--- src/rtl/cam_pixel_decimator.sv ---
// -----------------------------------------------------------------------------
// cam_pixel_decimator
//
// Captures an OV7670-style RGB565 byte stream, converts every kept pixel to
// 8-bit grayscale and decimates it by DEC in both axes.
//
// Kept pixels go into a small FIFO. Each FIFO entry carries two framing flags
// along with the pixel value.
//
// Ports
//   clk            sole clock, rising edge
//   rst            synchronous active-high reset
//   enable         capture enable, only looked at on frame boundaries
//   cam_vsync      camera VSYNC (already synchronised to clk)
//   cam_href       camera HREF  (already synchronised to clk)
//   cam_byte_valid one-cycle strobe per camera byte
//   cam_byte       RGB565 byte, high byte (RRRRRGGG) first, then low (GGGBBBBB)
//   pix_valid      FIFO head holds a pixel
//   pix_ready      consumer takes the head when pix_valid & pix_ready
//   pix_data       grayscale value of the head pixel
//   pix_sof        head pixel is the first kept pixel of its frame
//   pix_eol        head pixel is the last kept pixel of its row
//   frame_done     one-cycle pulse when a captured frame ends
//   overflow       sticky: a kept pixel was dropped on a full FIFO
//   clear_ovf      clears overflow (a simultaneous drop wins)
// -----------------------------------------------------------------------------
module cam_pixel_decimator #(
    parameter int IMG_W      = 640,
    parameter int IMG_H      = 480,
    parameter int DEC        = 4,
    parameter int FIFO_DEPTH = 4
) (
    input  logic       clk,
    input  logic       rst,
    input  logic       enable,
    input  logic       cam_vsync,
    input  logic       cam_href,
    input  logic       cam_byte_valid,
    input  logic [7:0] cam_byte,
    output logic       pix_valid,
    input  logic       pix_ready,
    output logic [7:0] pix_data,
    output logic       pix_sof,
    output logic       pix_eol,
    output logic       frame_done,
    output logic       overflow,
    input  logic       clear_ovf
);

    localparam int COL_W = $clog2(IMG_W + 1);
    localparam int ROW_W = $clog2(IMG_H + 1);
    localparam int PTR_W = $clog2(FIFO_DEPTH);
    localparam int CNT_W = PTR_W + 1;

    localparam logic [COL_W-1:0] COL_MAX  = COL_W'(IMG_W);
    localparam logic [ROW_W-1:0] ROW_MAX  = ROW_W'(IMG_H);
    localparam logic [31:0]      W_U      = 32'(IMG_W);
    localparam logic [31:0]      H_U      = 32'(IMG_H);
    localparam logic [31:0]      DEC_U    = 32'(DEC);
    localparam logic [31:0]      EOL_COL  = 32'(IMG_W - DEC);
    localparam logic [CNT_W-1:0] FULL_CNT = CNT_W'(FIFO_DEPTH);

    typedef enum logic [1:0] {
        IDLE    = 2'd0,
        SYNC    = 2'd1,
        CAPTURE = 2'd2
    } state_t;

    state_t state;

    logic             vsync_d;
    logic             href_d;
    logic             phase_low;
    logic [7:0]       high_byte;
    logic [COL_W-1:0] col;
    logic [ROW_W-1:0] row;

    logic             vsync_rise;
    logic             vsync_fall;
    logic             href_rise;
    logic             href_fall;
    logic             byte_take;
    logic             eff_low;
    logic             pixel_done;
    logic [31:0]      col_ext;
    logic [31:0]      row_ext;
    logic             keep;
    logic             is_sof;
    logic             is_eol;

    // Pipeline stage between byte capture and FIFO write
    logic             stg_valid;
    logic [15:0]      stg_pix;
    logic             stg_sof;
    logic             stg_eol;

    logic [7:0]       r8;
    logic [7:0]       g8;
    logic [7:0]       b8;
    logic [15:0]      gray_sum;

    // FIFO storage: {gray, sof, eol}
    logic [9:0]       mem [FIFO_DEPTH];
    logic [PTR_W-1:0] wr_ptr;
    logic [PTR_W-1:0] rd_ptr;
    logic [CNT_W-1:0] count;
    logic             full;
    logic             pop;
    logic             wr_ok;
    logic             drop;
    logic [9:0]       head;

    // Edge detection and the keep/discard decision for the current byte.
    // A byte arriving on the same cycle as the HREF rise is already a high
    // byte, so the phase register is bypassed on that cycle.
    always_comb begin
        vsync_rise = cam_vsync & ~vsync_d;
        vsync_fall = ~cam_vsync & vsync_d;
        href_rise  = cam_href & ~href_d;
        href_fall  = ~cam_href & href_d;
        byte_take  = (state == CAPTURE) && cam_href && cam_byte_valid;
        eff_low    = phase_low & ~href_rise;
        pixel_done = byte_take & eff_low;
        col_ext    = 32'(col);
        row_ext    = 32'(row);
        keep       = pixel_done
                     && (col_ext < W_U) && (row_ext < H_U)
                     && ((col_ext % DEC_U) == 32'd0)
                     && ((row_ext % DEC_U) == 32'd0);
        is_sof     = (col_ext == 32'd0) && (row_ext == 32'd0);
        is_eol     = (col_ext == EOL_COL);
    end

    // Frame state machine plus line/byte tracking. frame_done is a registered
    // pulse raised on the cycle after the VSYNC rise that ends a capture.
    // Column and row counters saturate so that oversized lines or frames
    // simply fall outside the kept window.
    always_ff @(posedge clk) begin
        if (rst) begin
            state      <= IDLE;
            frame_done <= 1'b0;
            vsync_d    <= 1'b0;
            href_d     <= 1'b0;
            phase_low  <= 1'b0;
            high_byte  <= 8'd0;
            col        <= '0;
            row        <= '0;
        end else begin
            vsync_d    <= cam_vsync;
            href_d     <= cam_href;
            frame_done <= 1'b0;

            case (state)
                IDLE: begin
                    if (enable) begin
                        state <= SYNC;
                    end
                end
                SYNC: begin
                    if (vsync_fall) begin
                        state     <= CAPTURE;
                        row       <= '0;
                        col       <= '0;
                        phase_low <= 1'b0;
                    end
                end
                CAPTURE: begin
                    if (vsync_rise) begin
                        frame_done <= 1'b1;
                        state      <= enable ? SYNC : IDLE;
                    end
                end
                default: begin
                    state <= IDLE;
                end
            endcase

            if (state == CAPTURE) begin
                if (href_rise) begin
                    col       <= '0;
                    phase_low <= 1'b0;
                end
                if (byte_take) begin
                    if (!eff_low) begin
                        high_byte <= cam_byte;
                        phase_low <= 1'b1;
                    end else begin
                        phase_low <= 1'b0;
                        if (col != COL_MAX) begin
                            col <= col + COL_W'(1);
                        end
                    end
                end
                if (href_fall && (row != ROW_MAX)) begin
                    row <= row + ROW_W'(1);
                end
            end
        end
    end

    // Single pipeline register: holds the raw RGB565 word and flags of a
    // kept pixel for one cycle while the grayscale value is computed.
    always_ff @(posedge clk) begin
        if (rst) begin
            stg_valid <= 1'b0;
            stg_pix   <= 16'd0;
            stg_sof   <= 1'b0;
            stg_eol   <= 1'b0;
        end else begin
            stg_valid <= keep;
            if (keep) begin
                stg_pix <= {high_byte, cam_byte};
                stg_sof <= is_sof;
                stg_eol <= is_eol;
            end
        end
    end

    // Channel expansion by bit replication, then the luma weights. The
    // weights sum to 256, so the maximum sum (65280) fits in 16 bits.
    always_comb begin
        r8       = {stg_pix[15:11], stg_pix[15:13]};
        g8       = {stg_pix[10:5],  stg_pix[10:9]};
        b8       = {stg_pix[4:0],   stg_pix[4:2]};
        gray_sum = (16'd77  * {8'd0, r8})
                 + (16'd150 * {8'd0, g8})
                 + (16'd29  * {8'd0, b8});
    end

    // FIFO control. A pop in the same cycle frees a slot, so a write to a
    // full FIFO still succeeds when the consumer takes the head.
    always_comb begin
        full  = (count == FULL_CNT);
        pop   = pix_valid & pix_ready;
        wr_ok = stg_valid & (~full | pop);
        drop  = stg_valid & full & ~pop;
    end

    // FIFO storage; no reset needed since reads are gated by pix_valid.
    always_ff @(posedge clk) begin
        if (wr_ok) begin
            mem[wr_ptr] <= {gray_sum[15:8], stg_sof, stg_eol};
        end
    end

    // FIFO pointers and occupancy. Contents persist across frames.
    always_ff @(posedge clk) begin
        if (rst) begin
            wr_ptr <= '0;
            rd_ptr <= '0;
            count  <= '0;
        end else begin
            if (wr_ok) begin
                wr_ptr <= wr_ptr + PTR_W'(1);
            end
            if (pop) begin
                rd_ptr <= rd_ptr + PTR_W'(1);
            end
            case ({wr_ok, pop})
                2'b10:   count <= count + CNT_W'(1);
                2'b01:   count <= count - CNT_W'(1);
                default: count <= count;
            endcase
        end
    end

    // Sticky overflow; a drop in the same cycle as clear_ovf keeps it set.
    always_ff @(posedge clk) begin
        if (rst) begin
            overflow <= 1'b0;
        end else if (drop) begin
            overflow <= 1'b1;
        end else if (clear_ovf) begin
            overflow <= 1'b0;
        end
    end

    // Head outputs are forced to zero whenever the FIFO is empty.
    assign head      = mem[rd_ptr];
    assign pix_valid = (count != '0);
    assign pix_data  = pix_valid ? head[9:2] : 8'd0;
    assign pix_sof   = pix_valid ? head[1]   : 1'b0;
    assign pix_eol   = pix_valid ? head[0]   : 1'b0;

endmodule

--- config.mk ---
export PLATFORM = ihp-sg13g2
export DESIGN_NAME = cam_pixel_decimator
export DESIGN_NICKNAME = d
export VERILOG_FILES = /design/src/rtl/cam_pixel_decimator.sv
export SDC_FILE = /design/constraint.sdc
export NUM_CORES = 1
export LEC_CHECK = 0
export BUFFER_PORTS_ARGS = -buffer_cell sg13g2_buf_2
export CORE_MARGIN = 20
export CORE_UTILIZATION = 40
export CTS_CLUSTER_DIAMETER = 50
export DETAILED_ROUTE_END_ITERATION = 10
export HOLD_SLACK_MARGIN = 0.06
export MAX_ROUTING_LAYER = Metal4
export PLACE_DENSITY_LB_ADDON = 0.2
export SLEW_MARGIN = 0
export SYNTH_ARGS = -nofsm -noshare
export SYNTH_HDL_FRONTEND = slang
export SYNTH_SLANG_ARGS = --single-unit
--- constraint.sdc ---
create_clock -name clk -period 4.28 [get_ports clk]
set_clock_uncertainty 0.2 [all_clocks]
set_input_delay 1.07 -clock clk [delete_from_list [all_inputs] [get_ports clk]]
set_output_delay 1.07 -clock clk [all_outputs]
set_load 0.02 [all_outputs]
== Yosys cells after proc, flatten, opt, wreduce, memory -nomap -nowiden ==
Memory sizes are Yosys's and may differ from the RTL's. A register that Yosys moved wholly into a read port is not among the register bits.
Cells that the tools add are included.
Word-level totals
  flip-flop bits (word level): 60
  bits in writable memories: 40
  input bits: 16
  output and inout bits: 13
  word-level logic and storage cells: 113
  memories: 1
Memories
  mem: words 4, width 10, rd ports 1, clocked after Yosys merged registers in 1, wr ports 1, line 103  | logic [9:0] mem [FIFO_DEPTH];
Operators by class
  add/subtract/negate cells: 8
  $mul: 3
  $lt $le $gt $ge: 2
  equal/unequal tests: 11
  mux-type cells: 33
  bitwise operators: 20
  reductions and logical operators: 19
Operators with widths (count)
  $mux W10: 7
  $logic_not A32 Y1: 2
  $mux W9: 4
  $mul A7 B8 Y15 const A: 2
  $add A15 B16 Y16: 1
  $add A16 B13 Y16: 1
  $mux W1: 14
  $mul A5 B8 Y13 const A: 1
  $add A10 B1 Y10 const B: 1
  $and A1 B1 Y1: 10
  $eq A10 B10 Y1 const B: 1
  $logic_not A10 Y1: 1
  $lt A10 B10 Y1 const B: 1
  $mux W2: 5
  $ne A10 B10 Y1 const B: 1
  $add A9 B1 Y9 const B: 1
  $logic_not A9 Y1: 1
  $lt A9 B9 Y1 const B: 1
  $ne A9 B9 Y1 const B: 1
  $not A1 Y1: 9
  $logic_and A1 B1 Y1: 8
  $mux W8: 1
  $ne A2 B2 Y1 const B: 3
  $pmux W2 S3: 1
  other kinds (13): 18

== Logic depth before layout (Yosys ltp) ==
Gate-level depths: netlist of run 1.
  word-level depth: 9
  depth in mapped cells: 23
  mapped depth without buffers: 17

== Least setup slack after synthesis of run 1 ==
No wires, ideal clock.
  path kind: register -> register
  from: register stg_pix[10]
  to: memory mem[0][9]
  setup time: 0.127 ns
  data arrival time: 2.783 ns
  data required time: 3.953 ns
  path slack: 1.170 ns
  stages on the path, launching flop included: 22
  buffers on the path: 4
  clock period less this slack: 3.110 ns
  cells stage by stage: dfrbpq_1 > buf_16 > and2_2 > buf_8 > and2_2 > a221oi_1 > nand4_1 > buf_4 > or4_2 > nand4_1 > xor2_1 > xor2_1 > a221oi_1 > nand2_2 > a221oi_1 > a21o_1 > buf_8 > a21oi_2 > or2_2 > a221oi_1 > nor3_2 > o21ai_1
Between the ends
  longest elaborated chain between the ends: 3
RTL lines
  start, declared: line 93  | logic [15:0] stg_pix;
  start signal, assigned: line 212  | stg_pix <= {high_byte, cam_byte};
  $mul A7 B8 Y15: line 226  | + (16'd150 * {8'd0, g8})
  $add A15 B16 Y16: line 226
  $add A16 B13 Y16: line 227  | + (16'd29 * {8'd0, b8});
  end, declared: line 103
Every way passes these cells.

== Worst setup path in the final report of run 1 ==
Ends and elaborated chain as after synthesis.

==> results of run 1 <==
cells in the mapped netlist, drive strengths merged:
cell type / number
xor2: 27
nor4: 16
nor3: 34
nor2b: 43
and4: 9
or3: 9
a221oi: 28
dfrbpq: 102
xnor2: 84
mux4: 10
a21o: 22
nand4: 19
nor2: 114
or2: 24
nand3b: 14
nand2: 168
nand3: 42
buf: 125
a21oi: 114
and3: 12
o21ai: 127
mux2: 27
or4: 2
inv: 42
a22oi: 32
nand2b: 38
tiehi: 1
and2: 31
worst paths after layout:
check,slack (ns),cells past startpoint,start,endpoint
hold / removal,0.08,2,mem[0][3],mem[0][3]
hold reg to reg,0.08,2,mem[0][3],mem[0][3]
setup reg to reg,0.46,19,stg_pix[10],mem[0][9]
setup / recovery,0.46,19,stg_pix[10],mem[0][9]
repair_timing:
action,4_1_cts,5_1_grt
gates resized for setup,0,0
setup endpoints to repair,0,12
setup buffers,0,2
sequential cells by signal (all words and copies together), names as in the netlist, 2 cells and up, named ones only:
signal / cells
mem: 40
wr_ptr: 2
col: 10
rd_ptr: 2
count: 3
row: 9
stg_pix: 16
high_byte: 8
state: 2
worst max-delay path: cells and delay by family, from the launching register on:
family | cells | cell delay (ns)
AO/OA/AOI/OAI | 8 | 1.39
XOR/XNOR | 2 | 0.28
buffers and inverters | 2 | 0.34
flip-flops | 1 | 0.26
multiplexers | 1 | 0.15
AND/OR/NAND/NOR | 6 | 1.06
routing by layer:
layer	vias up	routed length (µm)	global-route usage, %
Metal5	-	0	-
Metal4	0	1060	0
Metal3	184	14800	11.5
Metal2	4082	17600	17.8
Metal1	4763	-	-
stage by stage:
stage / total power [mW] / cells / setup WS [ns]
finish: 2.18 / 1455 / 0.463
global route: 2.24 / 1455 / 0.111
detailed placement: 1.33 / 1426 / 0.365
global placement: 1.33 / 1426 / 0.519
CTS: 2.20 / 1453 / 0.350
floorplan: 1.32 / 1417 / 1.17
cell families (layout without fill, tap and decap cells):
group | Yosys count | after routing | share of synthesized area [%]
AND/OR/NAND/NOR | 575 | 575 | 28.9
AO/OA/AOI/OAI | 323 | 323 | 18.7
buffers and inverters | 167 | 205 | 9.26
XOR/XNOR | 111 | 111 | 9.29
flip-flops | 102 | 102 | 28.8
multiplexers | 37 | 37 | 5.03
other | 1 | 102 | 0.0418
layout make-up:
| type | instances | area [µm²] | share of cell area (%) |
|---|---|---|---|
| multi-input cells | 1046 | 10700 | 57.8 |
| flip-flops and latches | 102 | 5000 | 26.9 |
| repair buffers | 136 | 1050 | 5.63 |
| clock buffers | 17 | 749 | 4.04 |
| tie cells | 102 | 740 | 3.99 |
| inverters | 42 | 238 | 1.28 |
| clock inverters | 10 | 54.4 | 0.293 |
where the power goes:
part,internal (mW),switching (mW)
Sequential,1.29,0.00127
Clock,0.567,0.294
Combinational,0.00895,0.0222
Total,1.86,0.318
==> impl_metrics.yaml, run 1 <==
final_layout:
  nets: 1463
  final_util_pct: 43.7
  final_layout_size_suffix_gt1_share_pct: 4.95
  design_area_um2: 18600
  syn_to_final_growth_pct: 7.00
  antenna_cells: 0
  mostFrequentLayoutCells: "nand2_1 (165), o21ai_1 (127), nor2_1 (113)"
  final_common_cell: "nand2_1"
  fillers: 2693
detailed_routing:
  dr.pass1.iters: 5
  antenna_left: 0
  route.detailed.drc: 0
  vias_per_cell: 6.21
  first_iter_violations: 511
  wl_per_cell_um: 23.0
  vias: 9029
  drt_wl_total_mm: 33.4
setup_path:
  cp.arrival_ns: 3.78
  crit_chain: "buf_1, xnor2_1, mux2_1, o21ai_1, a21o_1, nand4_1, nand2b_1, a21oi_1, nand4_1, xor2_1, or3_1, a221oi_1, a21oi_1, a221oi_1, buf_2, nand2_1, a221oi_1, nor3_2, o21ai_1"
  worst_path_most_repeated_cell: "a221oi_1"
  path_class: "reg2reg"
  cpPeakStageDelay_ns: 0.36
  cp-end-kind: "flip-flop"
  start_kind: "flip-flop"
  crit_slowest_cell: "nand4_1"
  critPathRequiredTime_ns: 4.24
  crit_fanout: 8
clock_tree:
  cts_buffer_depth: 2
  cts_max_level: 4
  cts_tree: "done"
  numCtsBuffers: 17
  clock_latency_ns: 0.31
  path_clk_slew_ns: 0.03
  numClockSinks: 102
  root_buffer: "buf_8"
  hold_buffers: 0
die:
  coreArea_um2: 42400
  die_area_um2: 61600
  start_util_pct: 40.9
  die_x_um: 248
  n_tap_cell: 0
  rows: 54
  ioPinCount: 29
  die_height_um: 248
timing:
  fin_crit_sh_pct: 89.2
  hold_viol: 0
  whs_ns: 0.0806
  rsz0062_at_grt: "false"
  setup_viol: 0
  fmax_mhz: 262
  min_period_ns: 3.82
  finalSetupTns_ns: 0
  timing.slew.headroom_pct: 80.8
  worst_pin_slew_ns: 0.481
  drv_fanout: 1
  final_max_slew_viol_count: 0
global_route:
  track_usage_pct: 9.92
  grt_pass1_vias: 8940
  grt_max_degree: 17
  grt_antenna_before_repair: 0
  grt_pass1_wl_mm: 53.7
  grt-ovfl-total: 0
synthesis:
  synthesis.area_um2: 17300
  synth_area_leaders: "dfrbpq_1 (29%), xnor2_1 (7.0%), nand2_1 (6.9%)"
  yosys.area.top_type_share_pct: 28.8
  synth_cell_types: 43
  synth_area_per_cell_um2: 13.2
  yosysSeqAreaShare_pct: 28.8
  yosys.area.top_type: "dfrbpq_1"
  synth_cells: 1316
  ys_warn_count: 1
  synth_seq_cells: 102
worst_hold_path:
  hp-class: "reg2reg"
placement:
  placed_area_um2: 17700
  io_buffers: 28
  gp_congestion: 0.601
  post-dp-hpwl_mm: 26.8
run_status:
  outcome: "finished with violations"
  violations: "max-fanout violations"
pwr:
  powerDensity_nw_per_um2: 118
  vdd_drop_max_v: 0.00453
  leakage_nw: 1550
job:
  drv_cap: 0
Power figures use the tool's default switching activity.
==> inputs of run 2 (changes only) <==
--- a/config.mk
+++ b/config.mk
@@ -11,7 +11,6 @@
 export CTS_CLUSTER_DIAMETER = 50
 export DETAILED_ROUTE_END_ITERATION = 10
 export HOLD_SLACK_MARGIN = 0.06
-export MAX_ROUTING_LAYER = Metal4
 export PLACE_DENSITY_LB_ADDON = 0.2
 export SLEW_MARGIN = 0
 export SYNTH_ARGS = -nofsm -noshare
==> run 2 against run 1 <==
Net effect:
- the run still ends with max-fanout violations unresolved
- setup slack worse by 0.082 ns
- sequential share of layout area hardly changed
- count of clock-buffer cells in the layout unchanged
- via count about the same
- largest cell class unchanged
- design area about the same
- power about the same
- critical path type unchanged
- non-clock buffer count did not move
- sequential power hardly changed
- die area unchanged
==> impl_metrics.yaml, run 2 (synthesized netlist as in run 1, its figures left out) <==
run_status:
  outcome: "finished with violations"
  violations: "max-fanout violations"
setup_path:
  cp-end-kind: "flip-flop"
  crit_slowest_cell: "a221oi_1"
  worst_path_most_repeated_cell: "a221oi_1"
  critPathRequiredTime_ns: 4.24
  start_kind: "flip-flop"
  crit_fanout: 7
  cp.arrival_ns: 3.86
  crit_chain: "buf_1, inv_1, o21ai_1, a21o_1, nand4_1, buf_1, or4_2, nand4_1, xor2_1, xor2_1, a221oi_1, nand2_2, a221oi_1, a21oi_1, a221oi_1, nand2_1, a221oi_1, nor3_2, o21ai_1"
  crit_path_end: "mem[0][9]"
  reg2regPathDepth: 19
  startpoint: "stg_pix[7]"
  cpPeakStageDelay_ns: 0.35
  rr_startpoint: "stg_pix[7]"
  path_class: "reg2reg"
  reg2reg_to: "mem[0][9]"
  r2r_slack_ns: 0.38
final_layout:
  top_register: "mem"
  final_layout_size_suffix_gt1_share_pct: 4.95
  largest_reg_flops: 40
  nets: 1463
  top_regs: "mem (40), stg_pix (16), col (10)"
  antenna_cells: 0
  design_area_um2: 18600
  mostFrequentLayoutCells: "nand2_1 (165), o21ai_1 (127), nor2_1 (113)"
  syn_to_final_growth_pct: 7.03
  final_cells: 1455
  final_common_cell: "nand2_1"
job:
  drv_cap: 0
clock_tree:
  postCtsSetupRepairBufs: 0
  numCtsBuffers: 17
  cts_max_level: 4
  cts_buffer_depth: 2
  clock_latency_ns: 0.31
  path_clk_slew_ns: 0.03
  cts_resized: 0
  hold_buffers: 0
  numClockSinks: 102
  root_buffer: "buf_8"
  cts_tree: "done"
pwr:
  p_comb_share_pct: 1.4
  powerDensity_nw_per_um2: 118
  p_seq_share_pct: 59.0
  sw_frac_of_total_pct: 14.6
  leakage_nw: 1550
  internal_power_mw: 1.86
  clkPwrFrac_pct: 39.5
  vdd_drop_max_v: 0.00362
  switchingPower_uw: 318
timing:
  hold_viol: 0
  fmax_mhz: 256
  drv_fanout: 1
  rsz0062_at_grt: "false"
  min_period_ns: 3.90
  worst_pin_slew_ns: 0.471
  setup_viol: 0
  final_max_slew_viol_count: 0
  finalSetupTns_ns: 0
  fin_crit_sh_pct: 91.1
  timing.slew.headroom_pct: 81.2
die:
  ioPinCount: 29
  start_util_pct: 40.9
  die_height_um: 248
  rows: 54
  die_area_um2: 61600
  die_x_um: 248
  n_tap_cell: 0
  coreArea_um2: 42400
global_route:
  grt-ovfl-total: 0
  grt_pass1_wl_mm: 53.6
  grt_pass1_vias: 8895
  grt_max_degree: 17
  track_usage_pct: 7.16
  grt_antenna_before_repair: 0
placement:
  gp_congestion: 0.488
  io_buffers: 28
  placed_area_um2: 17700
  post-dp-hpwl_mm: 26.8
  dp.cells: 1426
detailed_routing:
  vias_per_cell: 6.20
  antenna_left: 0
  vias: 9024
  dr.pass1.iters: 5
  route.detailed.drc: 0
  first_iter_violations: 522
  drt_wl_total_mm: 33.4
  wl_per_cell_um: 23.0
worst_hold_path:
  hp-class: "reg2reg"
  hold_depth: 2
-- run 2: layout make-up --
type / count / area (µm²)
Clock buffer: 17 / 749
Clock inverter: 10 / 54.4
Fill cell: 2692 / 23900
Inverter: 42 / 238
Multi-Input combinational cell: 1046 / 10700
Sequential cell: 102 / 5000
Tie cell: 102 / 740
Timing Repair Buffer: 136 / 1050
-- run 2: worst max-delay path: cells and delay by family, from the launching register on --
kind	cells	cell delay [ns]
flops	1	0.24
xor+xnor	2	0.33
buf+inv	3	0.50
simple gates	6	0.84
compound gates	8	1.62
-- run 2: worst min-delay path by stage --
| stage | start | endpoint | slack (ns) |
|---|---|---|---|
| finish | mem[0][3] | mem[0][3] | 0.08 |
| global route | mem[0][3] | mem[0][3] | 0.1 |
| CTS | mem[0][3] | mem[0][3] | 0.08 |
| detailed placement | mem[0][3] | mem[0][3] | 0.08 |
| global placement | mem[0][3] | mem[0][3] | 0.07 |
| floorplan | mem[1][9] | mem[1][9] | 0.06 |
-- run 2: power by group through the flow --
stage | clock, mW | combinational, mW | sequential [mW]
6_report | 0.863 | 0.0314 | 1.29
5_1_grt | 0.923 | 0.0364 | 1.29
4_1_cts | 0.883 | 0.0305 | 1.29
3_5_place_dp | 0 | 0.0304 | 1.30
3_3_place_gp | 0 | 0.0303 | 1.30
2_1_floorplan | 0 | 0.0203 | 1.30
-- run 2: per-stage QoR --
stage / power (mW) / setup WS, ns / util (%) / hold WS [ns]
2_1_floorplan: 1.32 / 1.17 / - / 0.0619
3_3_place_gp: 1.33 / 0.519 / 41.8 / 0.0716
3_5_place_dp: 1.33 / 0.365 / 41.8 / 0.0756
4_1_cts: 2.20 / 0.350 / 43.7 / 0.0846
5_1_grt: 2.25 / 0.127 / 43.8 / 0.0981
6_report: 2.18 / 0.381 / 43.8 / 0.0807
-- run 2: per-layer routing --
layer,GRT usage [%],up-vias,wire [µm]
Metal5,0,-,0
Metal4,0,0,864
Metal3,11.5,159,14900
Metal2,17.8,4105,17700
Metal1,-,4760,-
==> inputs of run 3 (changes only) <==
--- a/config.mk
+++ b/config.mk
@@ -10,8 +10,10 @@
 export CORE_UTILIZATION = 40
 export CTS_CLUSTER_DIAMETER = 50
 export DETAILED_ROUTE_END_ITERATION = 10
+export GPL_TIMING_DRIVEN = 0
 export HOLD_SLACK_MARGIN = 0.06
 export PLACE_DENSITY_LB_ADDON = 0.2
+export RECOVER_POWER = 25
 export SLEW_MARGIN = 0
 export SYNTH_ARGS = -nofsm -noshare
 export SYNTH_HDL_FRONTEND = slang
==> run 3 against run 2 <==
Net effect:
- power is 0.26% lower
- clock power is 0.9% lower
- worst hold slack better by 0.0032 ns
- register-to-register slack worse by 0.06 ns
- the flow still finishes with violations (max-fanout violations)
- first-iteration DRC count is 0.19% lower
- count of clock-buffer cells in the layout stayed put
- utilization is 2.8 points higher
- design area is 6.4% higher
- wire length is 18% higher
==> impl_metrics.yaml, run 3 (synthesized netlist as in run 1, its figures left out) <==
die:
  rows: 54
  die_x_um: 248
  die_height_um: 248
  n_tap_cell: 0
  start_util_pct: 40.9
  coreArea_um2: 42400
  die_area_um2: 61600
  ioPinCount: 29
placement:
  dp.cells: 1526
  post-dp-hpwl_mm: 31.9
  gp_congestion: 0.494
  placed_area_um2: 18900
  io_buffers: 28
final_layout:
  antenna_cells: 0
  design_area_um2: 19700
  final_layout_size_suffix_gt1_share_pct: 7.77
  mostFrequentLayoutCells: "nand2_1 (165), buf_1 (157), o21ai_1 (127)"
  nets: 1565
  top_register: "mem"
  final_common_cell: "nand2_1"
  top_regs: "mem (40), stg_pix (16), col (10)"
  seq_area_um2: 5000
  multi_input_area_um2: 10700
  fillers: 2673
  syn_to_final_growth_pct: 13.8
  final_util_pct: 46.5
  largest_reg_flops: 40
  final_cells: 1557
detailed_routing:
  vias_per_cell: 6.20
  first_iter_violations: 521
  vias: 9652
  dr.pass1.iters: 4
  antenna_left: 0
  drt_wl_total_mm: 39.4
  route.detailed.drc: 0
  wl_per_cell_um: 25.3
setup_path:
  path_class: "reg2reg"
  startpoint: "stg_pix[6]"
  cpPeakStageDelay_ns: 0.33
  worst_path_most_repeated_cell: "a221oi_1"
  reg2regPathDepth: 22
  crit_chain: "buf_8, buf_1, buf_4, buf_1, o21ai_1, nand4_1, nand4_1, buf_4, or4_2, nand4_1, xor2_1, xor2_1, a221oi_1, nand2_2, a221oi_1, a21oi_1, a221oi_1, buf_2, nand2_1, a221oi_1, nor3_2, o21ai_1"
  start_kind: "flip-flop"
  cp-end-kind: "flip-flop"
  crit_fanout: 8
  reg2reg_to: "mem[2][9]"
  critPathRequiredTime_ns: 4.25
  rr_startpoint: "stg_pix[6]"
  crit_path_end: "mem[2][9]"
  cp.arrival_ns: 3.92
  r2r_slack_ns: 0.32
  crit_slowest_cell: "a221oi_1"
global_route:
  grt_antenna_before_repair: 0
  grt_pass1_vias: 9643
  track_usage_pct: 8.46
  grt_max_degree: 17
  grt_pass1_wl_mm: 61.9
  grt-ovfl-total: 0
timing:
  fin_crit_sh_pct: 92.5
  setup_viol: 0
  worst_pin_slew_ns: 0.459
  min_period_ns: 3.96
  drv_fanout: 1
  fmax_mhz: 253
  timing.slew.headroom_pct: 81.7
  hold_viol: 0
  final_max_slew_viol_count: 0
job:
  drv_cap: 0
clock_tree:
  cts_max_level: 4
  cts_buffer_depth: 2
  numClockSinks: 102
  numCtsBuffers: 17
  clock_latency_ns: 0.30
  root_buffer: "buf_8"
  path_clk_slew_ns: 0.03
  cts_tree: "done"
run_status:
  outcome: "finished with violations"
  violations: "max-fanout violations"
pwr:
  switchingPower_uw: 312
  p_seq_share_pct: 59.2
  vdd_drop_max_v: 0.00628
  sw_frac_of_total_pct: 14.3
  powerDensity_nw_per_um2: 110
  clkPwrFrac_pct: 39.3
  p_comb_share_pct: 1.5
  total_power_mw: 2.18
  internal_power_mw: 1.86
  leakage_nw: 1490
worst_hold_path:
  hp-class: "reg2reg"
==> run 3: how the worst min path moves through the flow <==
stage                          from   endpoint  slack [ns]  depth (start not counted)
after global placement    mem[1][2]  mem[1][2]        0.07                          2
after floorplan           mem[1][9]  mem[1][9]        0.06                          2
after detailed placement  mem[3][9]  mem[3][9]        0.08                          2
final                     mem[2][2]  mem[2][2]        0.08                          2
after CTS                 mem[3][9]  mem[3][9]        0.09                          2
after global routing      mem[3][2]  mem[3][2]        0.10                          2
==> run 3: repair_timing <==
action / in CTS / in global routing
setup buffers: 0 / 4
gates resized for setup: 0 / 2
hold buffers: 0 / 0
endpoints found under the setup margin: 0 / 10
==> run 3: through the flow <==
stage | setup WS, ns | hold WS [ns] | TNS, ns
2_1_floorplan | 1.17 | 0.0619 | 0
6_report | 0.323 | 0.0839 | 0
5_1_grt | -0.0143 | 0.100 | -0.0254
3_3_place_gp | 0.581 | 0.0736 | 0
3_5_place_dp | 0.270 | 0.0775 | 0
4_1_cts | 0.274 | 0.0859 | 0
==> run 3: layout make-up <==
cell class / instances / share of cell area, %
buffer: 125 / 6.89
clock buffer: 17 / 3.79
clock inverter: 10 / 0.276
inverter: 42 / 1.20
multi-input combinational: 1046 / 54.4
sequential: 102 / 25.3
tie: 102 / 3.75
timing repair buffer: 113 / 4.42
==> run 3: routing by layer <==
layer,part of all wire (%),wire length (µm),GRT usage (%)
Metal2,49,19400,19.9
Metal3,47,18400,14.4
Metal4,4.1,1610,0.199
Metal5,0.091,36,0
==> run 3: critical path, delay by kind of cell (launching register included) <==
family	cells	cell delay, ns
AOI/OAI and AO/OA	7	1.30
and+or+nand+nor	7	0.87
buffers and inverters	6	0.91
xor gates and xnor gates	2	0.35
DFF	1	0.19
==> run 3: power by group through the flow <==
| stage | logic (mW) | clock network [mW] | registers [mW] |
|---|---|---|---|
| detailed placement | 0.0332 | 0 | 1.30 |
| CTS | 0.0333 | 0.874 | 1.29 |
| floorplan | 0.0203 | 0 | 1.30 |
| finish | 0.0336 | 0.855 | 1.29 |
| global route | 0.0392 | 0.912 | 1.29 |
| global placement | 0.0314 | 0 | 1.30 |
